<file path="src/rtl/riscv_pkg.sv">
// Shared fetch-stage definitions: FSM state encoding, the NOP word,
// instruction field bit ranges and the PC increment.
package riscv_pkg;

    typedef enum logic [1:0] {
        IDLE = 2'd0,
        REQ  = 2'd1,
        WAIT = 2'd2,
        HOLD = 2'd3
    } fetch_state_e;

    localparam logic [31:0] NOP_INSTR = 32'h0000_0013;
    localparam logic [31:0] PC_INC    = 32'd4;

    localparam int RS1_MSB = 19;
    localparam int RS1_LSB = 15;
    localparam int RS2_MSB = 24;
    localparam int RS2_LSB = 20;
    localparam int RD_MSB  = 11;
    localparam int RD_LSB  = 7;
    localparam int OPC_MSB = 6;
    localparam int OPC_LSB = 0;

endpackage

</file>
<file path="src/rtl/instr_fetch_unit_if.sv">
// Instruction-memory request/response bundle between the fetch unit (master)
// and instruction memory (slave).
interface instr_fetch_unit_if;
    // Handshake: a request transfers on any cycle where req and ready are both
    // high; addr is held stable while req is high and ready is low. rvalid marks
    // one response word in rdata and has no back-pressure.
    logic        req;
    logic [31:0] addr;
    logic        ready;
    logic        rvalid;
    logic [31:0] rdata;

    modport master (output req, output addr, input ready, input rvalid, input rdata);
    modport slave  (input req, input addr, output ready, output rvalid, output rdata);
endinterface

</file>
<file path="src/rtl/fetch_perf_counter.sv">
// Fetch performance counters: instructions handed to decode and memory stall
// cycles. Only built when FETCH_PERF_CNT_EN is defined.
module fetch_perf_counter (
    input  logic        clk,
    input  logic        reset,
    input  logic        fetched_inc,
    input  logic        stall_inc,
    output logic [31:0] perf_fetched,
    output logic [31:0] perf_stall
);

    always_ff @(posedge clk) begin
        if (reset) begin
            perf_fetched <= '0;
            perf_stall   <= '0;
        end else begin
            if (fetched_inc) perf_fetched <= perf_fetched + 32'd1;
            if (stall_inc)   perf_stall   <= perf_stall + 32'd1;
        end
    end

endmodule

</file>
<file path="src/rtl/instr_fetch_unit.sv">
// Fetch stage: PC, single-outstanding imem request FSM, instruction holding
// register and decoded register indices. FETCH_PERF_CNT_EN adds perf counters.
module instr_fetch_unit #(
    parameter logic [31:0] RESET_PC  = 32'h0000_0000,
    parameter logic [31:0] NOP_INSTR = riscv_pkg::NOP_INSTR
) (
    input  logic                     clk,
    input  logic                     reset,
    instr_fetch_unit_if.master       imem,
    input  logic                     redirect_valid,
    input  logic [31:0]              redirect_pc,
    input  logic                     dec_ready,
    output logic                     instr_valid,
    output logic [31:0]              instr,
    output logic [31:0]              pc_out,
    output logic [4:0]               rs1,
    output logic [4:0]               rs2,
    output logic [4:0]               rd,
    output logic [6:0]               opcode,
`ifdef FETCH_PERF_CNT_EN
    output logic [31:0]              perf_fetched,
    output logic [31:0]              perf_stall,
`endif
    output riscv_pkg::fetch_state_e  fetch_state
);
    import riscv_pkg::*;

    fetch_state_e state, state_n;
    logic [31:0]  pc, pc_n;
    logic [31:0]  instr_q, instr_n;
    logic [31:0]  pc_out_q, pc_out_n;
    logic         valid_q, valid_n;
    logic         drop, drop_n;

    // Word alignment discards the low target bits.
    logic [1:0] unused_redirect_lsbs;
    assign unused_redirect_lsbs = redirect_pc[1:0];

    always_ff @(posedge clk) begin
        if (reset) begin
            state    <= IDLE;
            pc       <= RESET_PC;
            instr_q  <= NOP_INSTR;
            pc_out_q <= RESET_PC;
            valid_q  <= 1'b0;
            drop     <= 1'b0;
        end else begin
            state    <= state_n;
            pc       <= pc_n;
            instr_q  <= instr_n;
            pc_out_q <= pc_out_n;
            valid_q  <= valid_n;
            drop     <= drop_n;
        end
    end

    always_comb begin
        state_n  = state;
        pc_n     = pc;
        instr_n  = instr_q;
        pc_out_n = pc_out_q;
        valid_n  = valid_q;
        drop_n   = drop;
        if (redirect_valid) begin
            // A redirect beats every other event; an accepted-but-unanswered
            // request must still drain, so its response is marked for discard.
            pc_n    = {redirect_pc[31:2], 2'b00};
            valid_n = 1'b0;
            case (state)
                IDLE: state_n = IDLE;
                REQ: begin
                    if (imem.ready) begin
                        state_n = WAIT;
                        drop_n  = 1'b1;
                    end
                end
                WAIT: begin
                    if (imem.rvalid) begin
                        state_n = REQ;
                        drop_n  = 1'b0;
                    end else begin
                        drop_n  = 1'b1;
                    end
                end
                HOLD: state_n = REQ;
                default: state_n = IDLE;
            endcase
        end else begin
            case (state)
                IDLE: state_n = REQ;
                REQ: begin
                    if (imem.ready) state_n = WAIT;
                end
                WAIT: begin
                    if (imem.rvalid) begin
                        if (drop) begin
                            drop_n  = 1'b0;
                            state_n = REQ;
                        end else begin
                            instr_n  = imem.rdata;
                            pc_out_n = pc;
                            valid_n  = 1'b1;
                            state_n  = HOLD;
                        end
                    end
                end
                HOLD: begin
                    if (dec_ready) begin
                        pc_n    = pc + PC_INC;
                        valid_n = 1'b0;
                        state_n = REQ;
                    end
                end
                default: state_n = IDLE;
            endcase
        end
    end

    assign imem.req    = (state == REQ);
    assign imem.addr   = pc;
    assign fetch_state = state;

    // Invalid slots present a NOP with zeroed indices so the register file reads x0.
    assign instr_valid = valid_q;
    assign instr       = valid_q ? instr_q : NOP_INSTR;
    assign pc_out      = pc_out_q;
    assign rs1         = valid_q ? instr_q[RS1_MSB:RS1_LSB] : 5'd0;
    assign rs2         = valid_q ? instr_q[RS2_MSB:RS2_LSB] : 5'd0;
    assign rd          = valid_q ? instr_q[RD_MSB:RD_LSB]   : 5'd0;
    assign opcode      = instr[OPC_MSB:OPC_LSB];

`ifdef FETCH_PERF_CNT_EN
    fetch_perf_counter u_perf (
        .clk          (clk),
        .reset        (reset),
        .fetched_inc  ((state == HOLD) && dec_ready && !redirect_valid),
        .stall_inc    (((state == REQ) && !imem.ready) || ((state == WAIT) && !imem.rvalid)),
        .perf_fetched (perf_fetched),
        .perf_stall   (perf_stall)
    );
`endif

endmodule

</file>
<file path="src/flat_wrapper.sv">
// flat-port wrapper written by rule: the top's interface ports become plain ports
module instr_fetch_unit_flat import riscv_pkg::*;
#(
    parameter logic [31:0] RESET_PC  = 32'h0000_0000,
    parameter logic [31:0] NOP_INSTR = riscv_pkg::NOP_INSTR
)
  (clk, reset, redirect_valid, redirect_pc, dec_ready, instr_valid, instr, pc_out, rs1, rs2, rd, opcode, fetch_state, imem_req, imem_addr, imem_ready, imem_rvalid, imem_rdata);
  instr_fetch_unit_if imem_i ();
  input  logic clk;
  input  logic reset;
  input  logic redirect_valid;
  input  logic [31:0] redirect_pc;
  input  logic dec_ready;
  output logic instr_valid;
  output logic [31:0] instr;
  output logic [31:0] pc_out;
  output logic [4:0] rs1;
  output logic [4:0] rs2;
  output logic [4:0] rd;
  output logic [6:0] opcode;
  output riscv_pkg::fetch_state_e fetch_state;
  output wire logic [$bits(imem_i.req)-1:0] imem_req;
  output wire logic [$bits(imem_i.addr)-1:0] imem_addr;
  input wire logic [$bits(imem_i.ready)-1:0] imem_ready;
  input wire logic [$bits(imem_i.rvalid)-1:0] imem_rvalid;
  input wire logic [$bits(imem_i.rdata)-1:0] imem_rdata;
  assign imem_req = imem_i.req;
  assign imem_addr = imem_i.addr;
  assign imem_i.ready = imem_ready;
  assign imem_i.rvalid = imem_rvalid;
  assign imem_i.rdata = imem_rdata;
  instr_fetch_unit #(.RESET_PC(RESET_PC), .NOP_INSTR(NOP_INSTR)) u_core (.clk(clk), .reset(reset), .imem(imem_i), .redirect_valid(redirect_valid), .redirect_pc(redirect_pc), .dec_ready(dec_ready), .instr_valid(instr_valid), .instr(instr), .pc_out(pc_out), .rs1(rs1), .rs2(rs2), .rd(rd), .opcode(opcode), .fetch_state(fetch_state));
endmodule
</file>
<file path="config.mk">
export PLATFORM = ihp-sg13g2
export DESIGN_NAME = instr_fetch_unit_flat
export DESIGN_NICKNAME = d
export VERILOG_FILES = /design/src/rtl/riscv_pkg.sv /design/src/rtl/instr_fetch_unit_if.sv /design/src/rtl/fetch_perf_counter.sv /design/src/rtl/instr_fetch_unit.sv /design/src/flat_wrapper.sv
export SDC_FILE = /design/constraint.sdc
export NUM_CORES = 1
export LEC_CHECK = 0
export BUFFER_PORTS_ARGS = -buffer_cell sg13g2_buf_4
export CAP_MARGIN = 10
export CORE_MARGIN = 22
export CORE_UTILIZATION = 56
export CTS_BUF_LIST = sg13g2_buf_4 sg13g2_buf_8 sg13g2_buf_16
export CTS_CLUSTER_DIAMETER = 30
export DETAILED_ROUTE_END_ITERATION = 8
export PLACE_DENSITY = 0.88
export SLEW_MARGIN = 40
export SYNTH_ARGS = -nofsm -noshare
export SYNTH_HDL_FRONTEND = slang
export SYNTH_SLANG_ARGS = --single-unit
</file>
<file path="constraint.sdc">
create_clock -name clk -period 3.35 [get_ports clk]
set_input_delay 0.5025 -clock clk [delete_from_list [all_inputs] [get_ports clk]]
set_output_delay 0.5025 -clock clk [all_outputs]
set_load 0.02 [all_outputs]
</file>
==> out/qor.txt, run 1 <==
Global-route wire length before repair = 34600 um
DR top layer = Metal5
Die area = 29900 um^2
Metal3 wire len = 10000 um
Cell count after placement = 868
Largest cells by area after synthesis = dfrbpq_1 50%, nand2_1 11%, a21oi_1 7.7%
Prevailing post-synth register cell = dfrbpq_1
Storage element area = 4700 um^2
Status = complete, but fails checks
Grt total ovfl = 0
Post-Route WL = 22600 um
Diodes inserted = 0
RR Startpoint = u_core.fetch_state[1]$_SDFFE_PP0P_
Metal4 wire length = 588 um
Worst skew pair latency = 0.46 ns
FF+latch count, synth = 96
Total CTS buffers = 17
Slew headroom = 0.863
Post-layout minimum cycle time = 1.89 ns
Multi-input logic area = 3800 um^2
WS Path Type = flip-flop to output port
Power per Cell Area = 218 nW/um^2
Setup Skew = 0.00615 ns
Setup bufs post-CTS = 0
R2R cell count = 7
Worst path required time = 2.85 ns
Setup Viol. Count Final = 0
Max-cap viol count = 0
Starting Density = 0.581
Detail Placement HPWL = 18500 um
CP Max Fanout = 8
RSZ-0062 raised after global routing = false
Mapped Area = 9320 um^2
Die Y = 173 um
Hold Worst Slack = 0.207 ns
Synth area leader = dfrbpq_1
Final Hold Fails = 0
Ports = 192
CTS sink count = 96
Clk root buf = buf_4
Top-area cell type share of the netlist area = 0.505
CTS max path bufs = 2
First-pass detailed-route iteration total = 4
Type of element capturing the critical path = output port
CP arrival = 1.39 ns
Area grow syn2layout = 40.8%
Fin. max-slew vios = 0
Util after Layout = 0.818
Resize count post-CTS = 0
Wire length on Metal2 = 11900 um
Hold_buf cts = 0
Share of layout cells above drive strength 1 = 0.236
Tightest Pin Transition = 0.344 ns
Failing checks = fanout limit
DRT antenna net count = 0
Final period utilization = 0.566
Synth unique cells = 36
Final Net Count = 957
Hold Path Depth = 2
Lkg Pwr = 0.297 uW
Maximum vdd ir drop = 22.8 mV
Routability congestion estimate = 0.611
Drt wl/cell = 25.5 um
Post-synthesis cell count = 606
Die width = 173 um
Layout filler cell count = 608
Vias = 4725
Setup TNS = 0 ns
Crit. Startpoint = u_core.instr_valid$_SDFFE_PP0P_
Iteration-0 DRC Markers = 280
Most frequent cells after synthesis = 145 x nand2_1, 96 x dfrbpq_1, 79 x a21oi_1
Fmax achieved = 528 MHz
Tap cells = 0
Ys Warns = 1
Startpoint Class = flip-flop
Vias in the first global route = 4902
Initial antenna violation count = 0
Rows = 33
Most frequent cell after synthesis = nand2_1
Min-delay src = redirect_valid
DRC violations left = 0
Vias per cell = 5.34
Register area share after synthesis = 0.505
Min-delay worst type = input port to flip-flop
CTS tree = built
Syn Area/Cell = 15.4 um^2
Buffers on Ports = 185
H-tree levels = 4
Core area = 16000 um^2
Max-fanout violation count = 1
Reg clk slew, reported paths = 0.04 ns
Pin count of the biggest net entering global routing = 17
Final non-filler cell total = 885
Global-route usage over all layers = 0.102
==> area by class of cell <==
cell class,count,area share
tie cells,100,0.0553
inverters,14,0.00581
multi-input cells,419,0.289
repair buffers,239,0.235
flip-flops and latches,96,0.358
clock buffers,17,0.0564
==> flip-flops by register name, indices dropped and copies added, names as in the netlist <==
name	cells
u_core.instr_valid	1
u_core.instr_q	32
u_core.fetch_state	2
u_core.pc_out	30
u_core.drop	1
u_core.imem.addr	30
==> metrics by stage <==
step | cell area, um^2 | worst slack, ns | power (uW)
floorplan | 10000 | 1.86 | 1720
detailed placement | 12400 | 1.42 | 1810
CTS | 13100 | 1.44 | 2870
finish | 13100 | 1.46 | 2860
global route | 13100 | 1.34 | 2940
global placement | 12400 | 1.46 | 1800
==> metal layers <==
layer   GRT usage  up-vias
Metal2      0.263     2133
Metal5          0        -
Metal1          -     2503
Metal3      0.156       87
Metal4    0.00120        2
==> layout by cell type, fill, tap and decap left out, types with 2 or more instances in the layout <==
cell	n
inv_1	14
tiehi	96
nor3_2	3
nor4_2	2
nand2b_1	3
mux2_1	8
buf_4	186
nand4_1	12
nor2b_1	9
o21ai_1	13
nand2_1	145
a21oi_1	79
buf_16	16
xnor2_1	11
dfrbpq_1	96
xor2_1	7
nor2_1	36
a221oi_1	5
tielo	4
nor4_1	5
buf_1	54
nor3_1	20
and3_1	6
nand3_1	12
and4_1	2
and2_1	33
or2_1	2
==> worst max-delay path, stage by stage (launching register included) <==
cell	delay, ns
dfrbpq_1	0.27
buf_1	0.20
buf_1	0.19
and2_1	0.15
buf_4	0.12
==> worst paths after layout <==
check | endpoint | slack [ns]
hold / removal | u_core.instr_valid$_SDFFE_PP0P_ | 0.21
hold reg to reg | u_core.instr_q[19]$_SDFFE_PP0P_ | 0.30
setup reg to reg | u_core.imem.addr[23]$_SDFFE_PP0P_ | 1.57
setup / recovery | opcode[5] | 1.46
==> logic make-up after synthesis <==
logic type | synth area share
other | 0.00156
and+or+nand+nor | 0.264
DFF | 0.505
xor gates and xnor gates | 0.0280
muxes | 0.0156
buffers and inverters | 0.0859
AOI/OAI and AO/OA | 0.0999
==> where the power goes <==
part | switching, uW | internal, uW | total [uW]
sequential | 26.6 | 1580 | 1610
clock | 329 | 729 | 1060
combinational | 98.8 | 92.3 | 191
No activity file was read; power rests on OpenSTA's default activity.
==> run 2: changes to the inputs <==
Settings changed: ABC_AREA from default to 1, CORE_UTILIZATION 56 to 51, PLACE_DENSITY 0.88 to 0.82.
Clock period 3.35 ns to 1.8 ns, I/O delays scaled along.
==> run 2 against run 1 <==
Clock-buffer cell count unchanged. Via count rose by 9.7%. First-iteration DRC count shrank 0.36%. The flow finishes with violations (fanout limit, setup timing). Critical path depth rose by 15. Critical path type is now flip-flop to flip-flop. Wire length is 5.3% higher. Worst setup slack worse by 2.0 ns. Die area is 2.6% higher. Final cell count up 9.8%. Clock power increased by 93%. Sequential share of layout area fell by 1.1 points. Power rose by 92%.
==> out/qor.txt, run 2 <==
Syn Area/Cell = 14.5 um^2
Diodes inserted = 0
Vias per cell = 5.33
WS Path Type = flip-flop to flip-flop
H-tree levels = 4
Final Hold Fails = 0
Ports = 192
Largest family of logic cells by synthesized area = compound AO/OA/AOI/OAI gates
Share of layout cells above drive strength 1 = 0.250
DRC violations left = 0
Grt total ovfl = 0
Mapped Area = 8780 um^2
Core area = 16800 um^2
Pwr Total = 5480 uW
Largest cells by area after synthesis = dfrbpq_1 54%, a21oi_1 10%, inv_1 7.1%
R2R cell count = 19
Worst skew pair latency = 0.46 ns
Max FFs per register = 32
Starting Density = 0.521
Hold Path Depth = 3
DR top layer = Metal5
Most frequent cell after synthesis = inv_1
Drt wl/cell = 24.4 um
Commonest cells after routing, fill and taps aside = 187 x buf_4, 124 x inv_1, 97 x a21oi_1
Most frequent cells after synthesis = 115 x inv_1, 97 x a21oi_1, 96 x dfrbpq_1
Vias in the first global route = 5174
Largest Register = u_core.instr_q
Fin. max-slew vios = 0
Area grow syn2layout = 54.6%
Crit. Startpoint = u_core.imem.addr[3]$_SDFFE_PP0P_
Fmax achieved = 434 MHz
Routability congestion estimate = 0.606
Global-route wire length before repair = 35600 um
Buffers on Ports = 185
Slew headroom = 0.869
RR Startpoint = u_core.imem.addr[3]$_SDFFE_PP0P_
Setup TNS = -3.69 ns
Lkg Pwr = 0.328 uW
Min-delay src = imem_rdata[16]
CTS tree = built
Final period utilization = 1.28
Wire length on Metal2 = 12500 um
Setup Viol. Count Final = 11
CTS sink count = 96
Ys Warns = 1
Crit-path most repeated cell = nor3_2
Tightest Pin Transition = 0.329 ns
Clk root buf = buf_4
CP Max Fanout = 2
Post-layout minimum cycle time = 2.30 ns
Xor-xnor portion of the synthesized cell area = 0.00331
Die width = 175 um
Startpoint Class = flip-flop
Simple-Gate Fraction of Synth Area = 0.125
Failing checks = fanout limit, setup timing
Register area share after synthesis = 0.536
CTS max path bufs = 2
CP max-delay cell = dfrbpq_2
Hold Worst Slack = 0.0219 ns
Maximum vdd ir drop = 4.26 mV
Metal3 wire len = 10100 um
Die area = 30700 um^2
Synth area leader = dfrbpq_1
Iteration-0 DRC Markers = 279
RSZ-0062 raised after global routing = true
DRT antenna net count = 0
Top-area cell type share of the netlist area = 0.536
Most common cell after layout, fill and taps aside = buf_4
Max-cap viol count = 0
Layout filler cell count = 649
Max-fanout violation count = 1
Status = complete, but fails checks
Tap cells = 0
Type of element capturing the critical path = flip-flop
Worst path required time = 2.13 ns
Pin count of the biggest net entering global routing = 17
Prevailing post-synth register cell = dfrbpq_1
CP max stage delay = 0.19 ns
Post-synthesis compound-gate area fraction = 0.209
Synth unique cells = 23
Final Net Count = 1029
Global-route usage over all layers = 0.102
Reg clk slew, reported paths = 0.04 ns
First-pass detailed-route iteration total = 6
Mux contribution to synthesized area = 0
Rows = 34
CP cell instances = nand2_2, nor3_2, nand4_1, nor3_2, nand4_1, nor3_2, nand4_1, buf_2, nor3_2, nand3_1, nor3_2, nand3_1, buf_2, buf_2, nor2_2, inv_2, nand2_1, nand3_1, a21oi_1
Metal4 wire length = 1120 um
Setup Skew = 0.00328 ns
Post-synthesis cell count = 605
Worst Slack Setup Final = -0.505 ns
Detail Placement HPWL = 18400 um
Power per Cell Area = 403 nW/um^2
Vias = 5182
FF+latch count, synth = 96
Initial antenna violation count = 0
Die Y = 175 um
Post-Route WL = 23700 um
CP arrival = 2.63 ns
Min-delay worst type = input port to flip-flop
Total CTS buffers = 17
-- run 2: cell count changes in the layout (fill, tap and decap cells not counted), sizes merged, moves of 12 or more --
| cell | previous run | this run |
|---|---|---|
| nor3 | 23 | 10 |
| a22oi | 1 | 29 |
| nand2 | 145 | 62 |
| a21oi | 79 | 98 |
| and2 | 33 | 1 |
| buf | 256 | 305 |
| inv | 14 | 130 |
| nor2 | 37 | 20 |
| dlygate4sd3 | 0 | 12 |
| nand3 | 12 | 27 |
| o21ai | 13 | 69 |
-- run 2: kinds of logic (layout without fill, tap and decap cells) --
logic type	count (synthesis)	in the layout
other	2	100
and+or+nand+nor	131	131
buffers and inverters	178	447
AOI/OAI and AO/OA	196	196
xor gates and xnor gates	2	2
DFF	96	96
-- run 2: stage by stage --
stage	instance area [um^2]	worst slack, ns	util	instances
floorplan	9500	-0.466	-	703
global placement	12300	-0.193	0.733	910
detailed placement	12300	-0.300	0.733	910
CTS	13400	-0.283	0.797	966
global route	13600	-0.741	0.806	972
finish	13600	-0.505	0.806	972
-- run 2: critical path: cells and delay by family (launching register included) --
family,cells,cell delay (ns)
DFF,1,0.19
buffers and inverters,4,0.37
and+or+nand+nor,14,1.56
AOI/OAI and AO/OA,1,0.07
-- run 2: per-layer routing --
metal / GRT usage / vias up
Metal5: 0 / -
Metal4: 0.00578 / 2
Metal3: 0.154 / 190
Metal2: 0.263 / 2346
Metal1: - / 2644
-- run 2: layout make-up --
| cell class | count | area (um^2) | share of cell area |
|---|---|---|---|
| clock buffers | 17 | 740 | 0.0545 |
| repair buffers | 300 | 3670 | 0.271 |
| tie cells | 100 | 726 | 0.0535 |
| clock inverters | 15 | 81.6 | 0.00601 |
| flip-flops and latches | 96 | 4710 | 0.347 |
| multi-input cells | 329 | 3000 | 0.221 |
| inverters | 115 | 648 | 0.0477 |
-- run 2: final timing paths --
check / end / slack [ns]
worst max-delay path: u_core.imem.addr[29]$_SDFFE_PP0P_ / -0.50
worst max register to register: u_core.imem.addr[29]$_SDFFE_PP0P_ / -0.50
worst min-delay path: u_core.instr_q[16]$_SDFFE_PP0P_ / 0.02
worst min register to register: u_core.instr_q[8]$_SDFFE_PP0P_ / 0.29
-- run 2: where the power goes --
group | switching [uW] | total [uW] | internal, uW
logic | 225 | 422 | 197
clock network | 668 | 2050 | 1380
registers | 37.5 | 3000 | 2960
-- run 2: repair_timing --
item                                   CTS  global route
setup endpoints to repair                9            17
endpoints found under the hold margin    6             6
setup buffers                           20            14
gates resized for setup                  9            19
gates cloned                             0             0
pin swaps                                2             8
hold buffers                             6             6
